==> src/rtl/pipelined_prefix_adder.sv <==
// pipelined_prefix_adder: pipelined Kogge-Stone adder/subtractor with valid/ready flow control
module pipelined_prefix_adder #(
    parameter int WIDTH = 16
) (
    input  logic             clk,
    input  logic             rst,
    input  logic             in_valid,
    output logic             in_ready,
    input  logic [WIDTH-1:0] X,
    input  logic [WIDTH-1:0] Y,
    input  logic             c_in,
    input  logic             sub,
    output logic             out_valid,
    input  logic             out_ready,
    output logic [WIDTH-1:0] S,
    output logic             c_out,
    output logic             ovf
);
    localparam int L = $clog2(WIDTH);
    // prefix positions -1..WIDTH-1 live at indices 0..WIDTH; index 0 holds the carry-in
    localparam int N = WIDTH + 1;

    logic [L+1:0]            v;
    logic [L+1:0]            ld;
    logic [L:0][N-1:0]       g_q;
    logic [L:0][N-1:0]       p_q;
    logic [L:1][N-1:0]       gn;
    logic [L:1][N-1:0]       pn;
    logic [L:0][WIDTH-1:0]   po_q;
    logic [L:0]              am_q;
    logic [L:0]              bm_q;
    logic [WIDTH-1:0]        b;
    logic [WIDTH-1:0]        s_n;
    logic                    c_n;
    logic                    o_n;

    // a stage loads when it is empty or everything downstream of it can move
    for (genvar k = 0; k <= L + 1; k++) begin : g_ld
        assign ld[k] = out_ready || !(&v[L+1:k]);
    end

    assign in_ready  = ld[0] && !rst;
    assign out_valid = v[L+1];
    assign b         = Y ^ {WIDTH{sub}};

    // Kogge-Stone levels; positions whose partner falls below the carry-in pass through
    for (genvar k = 1; k <= L; k++) begin : g_lvl
        for (genvar j = 0; j < N; j++) begin : g_pos
            if (j >= (1 << (k - 1))) begin : g_op
                assign gn[k][j] = g_q[k-1][j] | (p_q[k-1][j] & g_q[k-1][j-(1<<(k-1))]);
                assign pn[k][j] = p_q[k-1][j] & p_q[k-1][j-(1<<(k-1))];
            end else begin : g_pass
                assign gn[k][j] = g_q[k-1][j];
                assign pn[k][j] = p_q[k-1][j];
            end
        end
    end

    // c_out folds in the carry-in explicitly because for power-of-two widths the top group stops one short of it
    assign s_n = po_q[L] ^ g_q[L][WIDTH-1:0];
    assign c_n = g_q[L][WIDTH] | (p_q[L][WIDTH] & g_q[L][0]);
    assign o_n = (am_q[L] == bm_q[L]) && (s_n[WIDTH-1] != am_q[L]);

    // pipeline registers: each stage loads only when its enable allows
    always_ff @(posedge clk or posedge rst) begin
        if (rst) begin
            v     <= '0;
            g_q   <= '0;
            p_q   <= '0;
            po_q  <= '0;
            am_q  <= '0;
            bm_q  <= '0;
            S     <= '0;
            c_out <= 1'b0;
            ovf   <= 1'b0;
        end else begin
            if (ld[0]) begin
                v[0]    <= in_valid;
                g_q[0]  <= {X & b, c_in ^ sub};
                p_q[0]  <= {X ^ b, 1'b0};
                po_q[0] <= X ^ b;
                am_q[0] <= X[WIDTH-1];
                bm_q[0] <= b[WIDTH-1];
            end
            for (int k = 1; k <= L; k++) begin
                if (ld[k]) begin
                    v[k]    <= v[k-1];
                    g_q[k]  <= gn[k];
                    p_q[k]  <= pn[k];
                    po_q[k] <= po_q[k-1];
                    am_q[k] <= am_q[k-1];
                    bm_q[k] <= bm_q[k-1];
                end
            end
            if (ld[L+1]) begin
                v[L+1] <= v[L];
                S      <= s_n;
                c_out  <= c_n;
                ovf    <= o_n;
            end
        end
    end
endmodule
==> config.mk <==
export PLATFORM = asap7
export DESIGN_NAME = pipelined_prefix_adder
export DESIGN_NICKNAME = d
export VERILOG_FILES = /design/src/rtl/pipelined_prefix_adder.sv
export SDC_FILE = /design/constraint.sdc
export NUM_CORES = 1
export LEC_CHECK = 0
export ABC_AREA = 1
export BUFFER_PORTS_ARGS = -buffer_cell BUFx2_ASAP7_75t_R
export CAP_MARGIN = 40
export CORE_ASPECT_RATIO = 0.7
export CORE_MARGIN = 2
export CORE_UTILIZATION = 62
export CORNER = TC
export DETAILED_ROUTE_END_ITERATION = 7
export GPL_TIMING_DRIVEN = 1
export PLACE_DENSITY_LB_ADDON = 0.1
export SYNTH_ARGS = -nofsm -noshare
export SYNTH_HDL_FRONTEND = slang
export SYNTH_SLANG_ARGS = --single-unit
==> constraint.sdc <==
# times in ps, capacitances in fF
create_clock -name clk -period 830 [get_ports clk]
set_clock_uncertainty 20 [all_clocks]
set_input_delay 41.5 -clock clk [delete_from_list [all_inputs] [get_ports clk]]
set_output_delay 41.5 -clock clk [all_outputs]
set_load 3 [all_outputs]
==> flow_summary.yaml, run 1 <==
status:
  status: "complete, no violations"
detailed_routing:
  wl_per_cell_um: 1.88
  via_per_inst: 6.65
  dr.pass1.iters: 4
  first_iter_violations: 348
  vias: 10500
  antenna_left: 0
  routed_wl_um: 2960
  drc: 0
floorplanning:
  die_h_um: 17.7
  initial_utilization_pct: 63.2
  ioPinCount: 58
  dieArea_um2: 417
  die_x_um: 23.6
  fp-row-count: 50
  core_um2: 263
pwr:
  p_switching_uw: 406
  p_leak_nw: 118
  swShare_pct: 34.8
  seqPwrFrac_pct: 45.4
  max-vdd-ir-drop_mv: 1.99
  power_density_mw_per_mm2: 5960
  pwr-share-clk_pct: 22.4
  internal-power_uw: 762
  power_frac_comb_pct: 32.2
  total_power_mw: 1.17
placed_design:
  hpwlAfterDp_um: 2010
  finalWeightedCongestion: 0.551
  place_inst: 1419
  numPortBuffers: 57
cells_and_area:
  syn_to_final_growth_pct: 17.9
  drive_gt1_share_pct: 21.5
  fin_nets: 1498
  num_antenna_cells: 0
  n_fill_cell: 1295
  fin_cells: 1575
sta:
  hold_ws_ps: 0.826
  fin_tns_setup_ps: 0
  final-hold-violation-count: 0
  finalSetupViolCount: 0
  fin_crit_sh_pct: 68.1
  slew_violations: 0
  min_period_ps: 565
  worst_pin_slew_ps: 286
  maxSlewHeadroom_pct: 10.5
  fmax_ghz: 1.77
  rsz0062_at_grt: "false"
cts:
  cts_buffer_depth: 3
  tritoncts: "done"
  cts_root_buf: "BUFx4"
  cts_resized: 0
  holdBufCountCts: 112
  cts_inserted_buffers: 26
  clk_pin_slew_ps: 16
  postCtsSetupBuffers: 0
  htree_levels: 1
  insertion_delay_ps: 98
  clock-sinks: 237
worst_setup_path:
  reg2reg_from: "v[5]$_DFFE_PP0P_"
  criticalPathCategory: "reg -> out"
  cp.required_ps: 769
  endpoint_kind: "output pin"
  critPathLaunch: "v[5]$_DFFE_PP0P_"
  arrival_ps: 504
  start_kind: "flip-flop"
  path_max_fanout: 32
job:
  cap_violations: 0
synthesis:
  syn_area_um2: 166
  yosysTopAreaCellShare_pct: 54.1
  ys.warnings.count: 1
  netlist_instances: 1067
  ys_seq_elements: 237
  syn_area_per_cell_um2: 0.156
  ys_seq_area_share_pct: 54.1
  synth.largest_area_cell: "DFFASRHQNx1"
  synth_area_leaders: "DFFASRHQNx1, OAI21x1, NOR2x1"
  ys_types: 23
grt:
  grt_overflow: 0
  grt_usage_pct: 8.48
  grt_pass1_wl_um: 4800
  grt_pass1_vias: 9822
  grt_max_degree: 147
worst_hold_path:
  hold_path_class: "in -> async"
final timing paths:
path / end / slack [ps] / cells past startpoint
worst max-delay path: in_ready / 265 / 5
worst min-delay path: po_q[1]$_DFFE_PP0P_ / 0.8 / 5
min in group clk: po_q[15]$_DFFE_PP0P_ / 6 / 6
max in group asynchronous: S[13]$_DFFE_PP0P_ / 594 / 6
worst min register to register: v[4]$_DFFE_PP0P_ / 32 / 1
worst max register to register: g_q[70]$_DFFE_PP0P_ / 329 / 6
cell usage in the layout (no fill, tap or decap), types with 2 or more instances in the layout:
cell type,n
AND2x2,18
NOR2x1,147
AO21x1,141
OA21x2,17
XNOR2x2,15
INVx2,2
AOI21x1,3
BUFx10,4
DFFASRHQNx1,237
OR3x1,10
NOR3x1,16
NAND2x1,121
BUFx4,3
BUFx3,10
BUFx8,29
INVx1,115
TIEHIx1,237
XOR2x2,34
BUFx2,178
OAI21x1,130
power groups by stage:
stage	registers [mW]	logic [mW]	clock network [mW]
2_1_floorplan	0.523	0.318	0
3_3_place_gp	0.535	0.356	0
3_5_place_dp	0.536	0.363	0
4_1_cts	0.530	0.377	0.262
5_1_grt	0.537	0.395	0.274
6_report	0.531	0.376	0.261
area by class of cell:
cell class	instances	area, um^2	area share, %
clock buffers	43	6.58	3.35
tie cells	237	10.4	5.29
repair buffers	183	14.2	7.26
multi-input cells	657	66.9	34.1
flip-flops and latches	237	89.8	45.8
inverters	118	5.23	2.67
well taps	100	2.92	1.49
routing by layer:
layer	vias up	global-route usage, %	wire (um)
M1	3908	-	-
M2	5878	20.2	1060
M3	577	17.7	1560
M4	111	1.45	235
M5	2	2.03	108
M6	0	0	0
M7	-	0	0
cell families after synthesis:
family / synth area share, %
flops: 54.1
other cells: 0.0263
buf+inv: 5.69
simple gates: 17.7
xor+xnor: 4.73
compound gates: 17.8
worst max-delay path, stage by stage (launching register included):
cell and delay, ps:
DFFASRHQNx1 74, NOR2x2 51, NAND2x2 95, NOR3x2 101, NOR2x1 24, BUFx2 29
synth_stat cells:
cell,number
NAND3x2,1
NOR2x2,1
INVx1,116
XNOR2x2,15
NOR3x1,16
BUFx2,39
NAND2x1,121
AOI21x1,3
BUFx4f,4
AND2x2,18
BUFx3,11
NOR2x1,147
NAND2x2,1
TIEHIx1,1
OA21x2,17
XOR2x2,34
AND3x1,1
DFFASRHQNx1,237
INVx2,2
OR3x1,10
OAI21x1,130
NOR3x2,1
AO21x1,141
sequential cells by signal (all words and copies together) (netlist names):
signal / flops
S: 16
am_q: 5
bm_q: 5
c_out: 1
g_q: 85
ovf: 1
p_q: 38
po_q: 80
v: 6
metrics by stage:
stage          instance area [um^2]  setup WS, ps  utilization, %
4_1_cts                         196           279            74.5
5_1_grt                         196           242            74.5
3_5_place_dp                    181           341            68.9
3_3_place_gp                    180           348            68.6
6_report                        196           265            74.5
2_1_floorplan                   177           116               -
(Power assumes the default switching activity.)
==> inputs of run 2 (changes only) <==
clock period = 530 ps   (was 830 ps; I/O delays follow)
==> run 2 against run 1 <==
Compared with the run above:
- setup slack worse by 170 ps
- cell count is 3.7% higher
- sequential power is 56% higher
- non-clock buffer count is 54 higher
- cell area is 2.1% higher
- clock power is 64% higher
- largest power group unchanged
==> flow_summary.yaml, run 2 (synthesis results as in run 1) <==
placed_design:
  numPortBuffers: 57
  hpwlAfterDp_um: 2040
  finalWeightedCongestion: 0.570
pwr:
  p_switching_uw: 651
  swShare_pct: 35.0
  p_leak_nw: 122
  max-vdd-ir-drop_mv: 2.95
  power_frac_comb_pct: 32.3
  seqPwrFrac_pct: 44.7
  pwr-share-clk_pct: 23.0
  power_density_mw_per_mm2: 9290
  internal-power_mw: 1.21
cells_and_area:
  drive_gt1_share_pct: 24.5
  fin_nets: 1553
  syn_to_final_growth_pct: 20.4
  num_antenna_cells: 0
  top_regs: "g_q (85), po_q (80), p_q (38)"
  n_fill_cell: 1279
  ff_latch_area_um2: 89.8
  multiInputGateArea_um2: 66.9
  final_cell_mix: "DFFASRHQNx1, TIEHIx1, BUFx2"
  largest_reg_flops: 85
  regMostFlops: "g_q"
worst_hold_path:
  hold_path_class: "in -> async"
sta:
  final-hold-violation-count: 0
  maxSlewHeadroom_pct: 38.0
  min_period_ps: 436
  rsz0062_at_grt: "false"
  finalSetupViolCount: 0
  fin_crit_sh_pct: 82.4
  slew_violations: 0
  fmax_ghz: 2.29
  hold_ws_ps: 7.86
  worst_pin_slew_ps: 198
  fin_tns_setup_ps: 0
cts:
  tritoncts: "done"
  clk_pin_slew_ps: 16
  insertion_delay_ps: 101
  cts_buffer_depth: 3
  clock-sinks: 237
  cts_root_buf: "BUFx4"
  htree_levels: 1
  cts_inserted_buffers: 27
worst_setup_path:
  rr_worst_depth: 7
  endpoint_kind: "output pin"
  start_kind: "flip-flop"
  cp.required_ps: 484
  r2r_slack_ps: 146
  r2r_end: "g_q[13]$_DFFE_PP0P_"
  criticalPathCategory: "reg -> out"
  reg2reg_from: "v[2]$_DFFE_PP0P_"
  arrival_ps: 390
  path_max_fanout: 23
status:
  status: "complete, no violations"
grt:
  grt_max_degree: 84
  grt_overflow: 0
  use_m4_pct: 1.59
  m2_usage_pct: 21.1
  grt_usage_pct: 8.93
  grt_busiest_layer: "M2"
  grt_pass1_vias: 10200
  grt_pass1_wl_um: 5040
  m3_usage_pct: 19.0
floorplanning:
  die_x_um: 23.6
  ioPinCount: 58
  fp-row-count: 50
  dieArea_um2: 417
  die_h_um: 17.7
  initial_utilization_pct: 63.2
  core_um2: 263
detailed_routing:
  drc: 0
  wl_per_cell_um: 1.89
  vias: 10900
  dr.pass1.iters: 4
  routed_wl_um: 3090
  antenna_left: 0
  via_per_inst: 6.65
  first_iter_violations: 294
job:
  cap_violations: 0
## run 2: critical path, stage by stage (launching register included)
cell and delay, ps:
DFFASRHQNx1 88, NOR2x1 33, INVx1 30, NOR3x2 64, NOR2x1 25, BUFx2 30
## run 2: cell type report
class | count | area share, %
inverter | 118 | 2.63
tie | 237 | 5.18
sequential | 237 | 44.9
multi-input combinational | 657 | 33.4
clock buffer | 44 | 3.37
clock inverter | 3 | 0.131
tap | 100 | 1.46
timing repair buffer | 237 | 8.93
## run 2: through the flow
step	std cells	utilization (%)	power (mW)	worst slack, ps	area (um^2)
3_3_place_gp	1420	68.7	1.40	181	181
4_1_cts	1632	76.0	1.86	97.4	200
5_1_grt	1633	76.0	1.92	76.7	200
3_5_place_dp	1420	68.7	1.41	176	181
6_report	1633	76.0	1.86	93.5	200
2_1_floorplan	1303	-	1.31	165	177
## run 2: worst max path at each step
stage / from / end / slack, ps / cells after the start
floorplan: rst / S[0]$_DFFE_PP0P_ / 165 / 1
global placement: v[2]$_DFFE_PP0P_ / p_q[32]$_DFFE_PP0P_ / 181 / 5
detailed placement: v[2]$_DFFE_PP0P_ / p_q[33]$_DFFE_PP0P_ / 176 / 5
CTS: v[2]$_DFFE_PP0P_ / in_ready / 97 / 5
global route: v[2]$_DFFE_PP0P_ / in_ready / 77 / 5
finish: v[2]$_DFFE_PP0P_ / in_ready / 94 / 5
## run 2: metal layers
metal,routed length (um),up-vias
M4,285,113
M7,0,-
M6,0,0
M2,1080,6068
M5,106,0
M3,1620,654
M1,-,4021
## run 2: power by group through the flow
stage | registers, mW | clock network [mW] | logic, mW
floorplan | 0.816 | 0 | 0.498
global placement | 0.838 | 0 | 0.558
detailed placement | 0.840 | 0 | 0.565
CTS | 0.831 | 0.428 | 0.600
global route | 0.841 | 0.447 | 0.631
finish | 0.831 | 0.427 | 0.601
## run 2: what timing repair did
item                       4_1_cts  5_1_grt
hold buffers                   165        1
hold endpoints to repair       127        5
setup buffers                    0        0
setup endpoints to repair        0        0
==> inputs of run 3 (changes only) <==
CORE_UTILIZATION = 56   (was 62)
clock period = 380 ps   (was 530 ps; I/O delays follow)
==> run 3 against run 2 <==
Compared with the run above:
- clock-buffer cell count up 1
- non-clock buffer count is 33 higher
- sequential cell count unchanged
- via count shrank 0.51%
- cell count rose by 2.1%
- die area grew 8.6%
- largest cell class unchanged
- highest routed layer unchanged
==> flow_summary.yaml, run 3 (synthesis results as in run 1) <==
detailed_routing:
  vias: 10800
  drc: 0
  antenna_left: 0
  wl_per_cell_um: 1.89
  dr.pass1.iters: 4
  first_iter_violations: 290
  wl_m3_um: 1640
  wl_m2_um: 1160
  routed_wl_um: 3150
  m4_length_um: 250
  via_per_inst: 6.48
sta:
  min_period_ps: 363
  maxSlewHeadroom_pct: 34.4
  slew_violations: 0
  setup_slack_ps: 16.9
  hold_ws_ps: 8.85
  fmax_ghz: 2.75
  fin_crit_sh_pct: 95.5
  finalSetupViolCount: 0
  fin_tns_setup_ps: 0
  rsz0062_at_grt: "false"
  worst_pin_slew_ps: 210
  final-hold-violation-count: 0
cts:
  tritoncts: "done"
  insertion_delay_ps: 100
  clock-sinks: 237
  htree_levels: 1
  clk_pin_slew_ps: 17
  cts_root_buf: "BUFx4"
  cts_inserted_buffers: 27
  cts_buffer_depth: 3
pwr:
  p_switching_uw: 897
  max-vdd-ir-drop_mv: 5.06
  p_leak_nw: 126
  total_power_mw: 2.58
  power_density_mw_per_mm2: 12700
  seqPwrFrac_pct: 44.7
  swShare_pct: 34.7
  internal-power_mw: 1.69
  power_frac_comb_pct: 33.3
  pwr-share-clk_pct: 22.0
cells_and_area:
  top_regs: "g_q (85), po_q (80), p_q (38)"
  finalInstanceArea_um2: 203
  fin_util_pct: 70.5
  largest_reg_flops: 85
  layout_commonest_cell: "BUFx2"
  regMostFlops: "g_q"
  final_cell_mix: "BUFx2, DFFASRHQNx1, TIEHIx1"
  syn_to_final_growth_pct: 22.2
  fin_nets: 1586
  num_antenna_cells: 0
  drive_gt1_share_pct: 26.0
  fin_cells: 1668
job:
  cap_violations: 0
worst_setup_path:
  reg2reg_from: "v[4]$_DFFE_PP0P_"
  arrival_ps: 430
  start_kind: "flip-flop"
  cp.required_ps: 447
  rr_worst_depth: 7
  endpoint_kind: "flip-flop"
  criticalPathCategory: "reg -> reg"
  r2r_slack_ps: 17
  path_max_fanout: 76
  r2r_end: "g_q[34]$_DFFE_PP0P_"
floorplanning:
  die_x_um: 24.6
  initial_utilization_pct: 57.7
  ioPinCount: 58
  die_h_um: 18.4
  dieArea_um2: 453
  core_um2: 288
  fp-row-count: 52
worst_hold_path:
  min_to: "po_q[1]$_DFFE_PP0P_"
  min_path_cells: 8
  min_from: "X[1]"
  hold_path_class: "in -> reg"
grt:
  grt_pass1_wl_um: 5110
  grt_pass1_vias: 10200
  grt_max_degree: 77
  grt_usage_pct: 8.47
  grt_overflow: 0
placed_design:
  pre_cts_ws_ps: 57.6
  finalWeightedCongestion: 0.538
  place_inst: 1432
  dpl-instance-area_um2: 182
  numPortBuffers: 57
  hpwlAfterDp_um: 2100
status:
  status: "complete, no violations"
run 3: changes by cell type in the layout (fill, tap and decap cells not counted):
cell,change
BUFx3,+9
BUFx2,+22
INVx6,-1
BUFx8,-1
BUFx6f,+3
INVx3,-2
BUFx24,+1
run 3: power groups by stage:
stage / Clock, mW / Sequential, mW / Combinational [mW]
4_1_cts: 0.574 / 1.15 / 0.857
2_1_floorplan: 0 / 1.14 / 0.695
6_report: 0.569 / 1.15 / 0.860
3_3_place_gp: 0 / 1.17 / 0.794
3_5_place_dp: 0 / 1.17 / 0.802
5_1_grt: 0.599 / 1.17 / 0.906
run 3: worst max-delay path, stage by stage, from the launching register on:
cell	delay (ps)
DFFASRHQNx1	69
NOR2x1	36
NAND2x2	36
BUFx3	28
NOR2x1	18
BUFx24	37
NAND2x1	41
OAI21x1	17
run 3: cell type report:
cell class,instances,area [um^2]
tie cells,237,10.4
well taps,104,3.03
clock buffers,45,6.59
multi-input cells,657,66.9
repair buffers,270,21.1
flip-flops and latches,237,89.8
inverters,118,5.26
fillers,1468,85.0
run 3: worst max path at each step:
| stage | from | to | slack, ps | cells past startpoint |
|---|---|---|---|---|
| after floorplan | rst | S[0]$_DFFE_PP0P_ | 23 | 1 |
| after global placement | v[4]$_DFFE_PP0P_ | p_q[47]$_DFFE_PP0P_ | 63 | 7 |
| after detailed placement | v[4]$_DFFE_PP0P_ | p_q[48]$_DFFE_PP0P_ | 58 | 7 |
| after CTS | v[4]$_DFFE_PP0P_ | in_ready | 15 | 5 |
| after global routing | v[4]$_DFFE_PP0P_ | in_ready | 12 | 5 |
| final | v[4]$_DFFE_PP0P_ | g_q[34]$_DFFE_PP0P_ | 17 | 7 |
run 3: timing repair:
item                                    in CTS  in global routing
hold buffers                               184                  1
pin swaps                                    1                  1
endpoints found under the hold margin      256                  5
endpoints found under the setup margin       1                  1
setup buffers                                1                  5
run 3: metal layers:
| layer | vias up | global-route usage (%) | share of wire [%] |
|---|---|---|---|
| M3 | 540 | 18.0 | 52 |
| M6 | 0 | 0 | 0 |
| M2 | 6067 | 19.8 | 37 |
| M7 | - | 0 | 0 |
| M1 | 4085 | - | - |
| M5 | 0 | 1.64 | 3.2 |
| M4 | 109 | 1.81 | 7.9 |
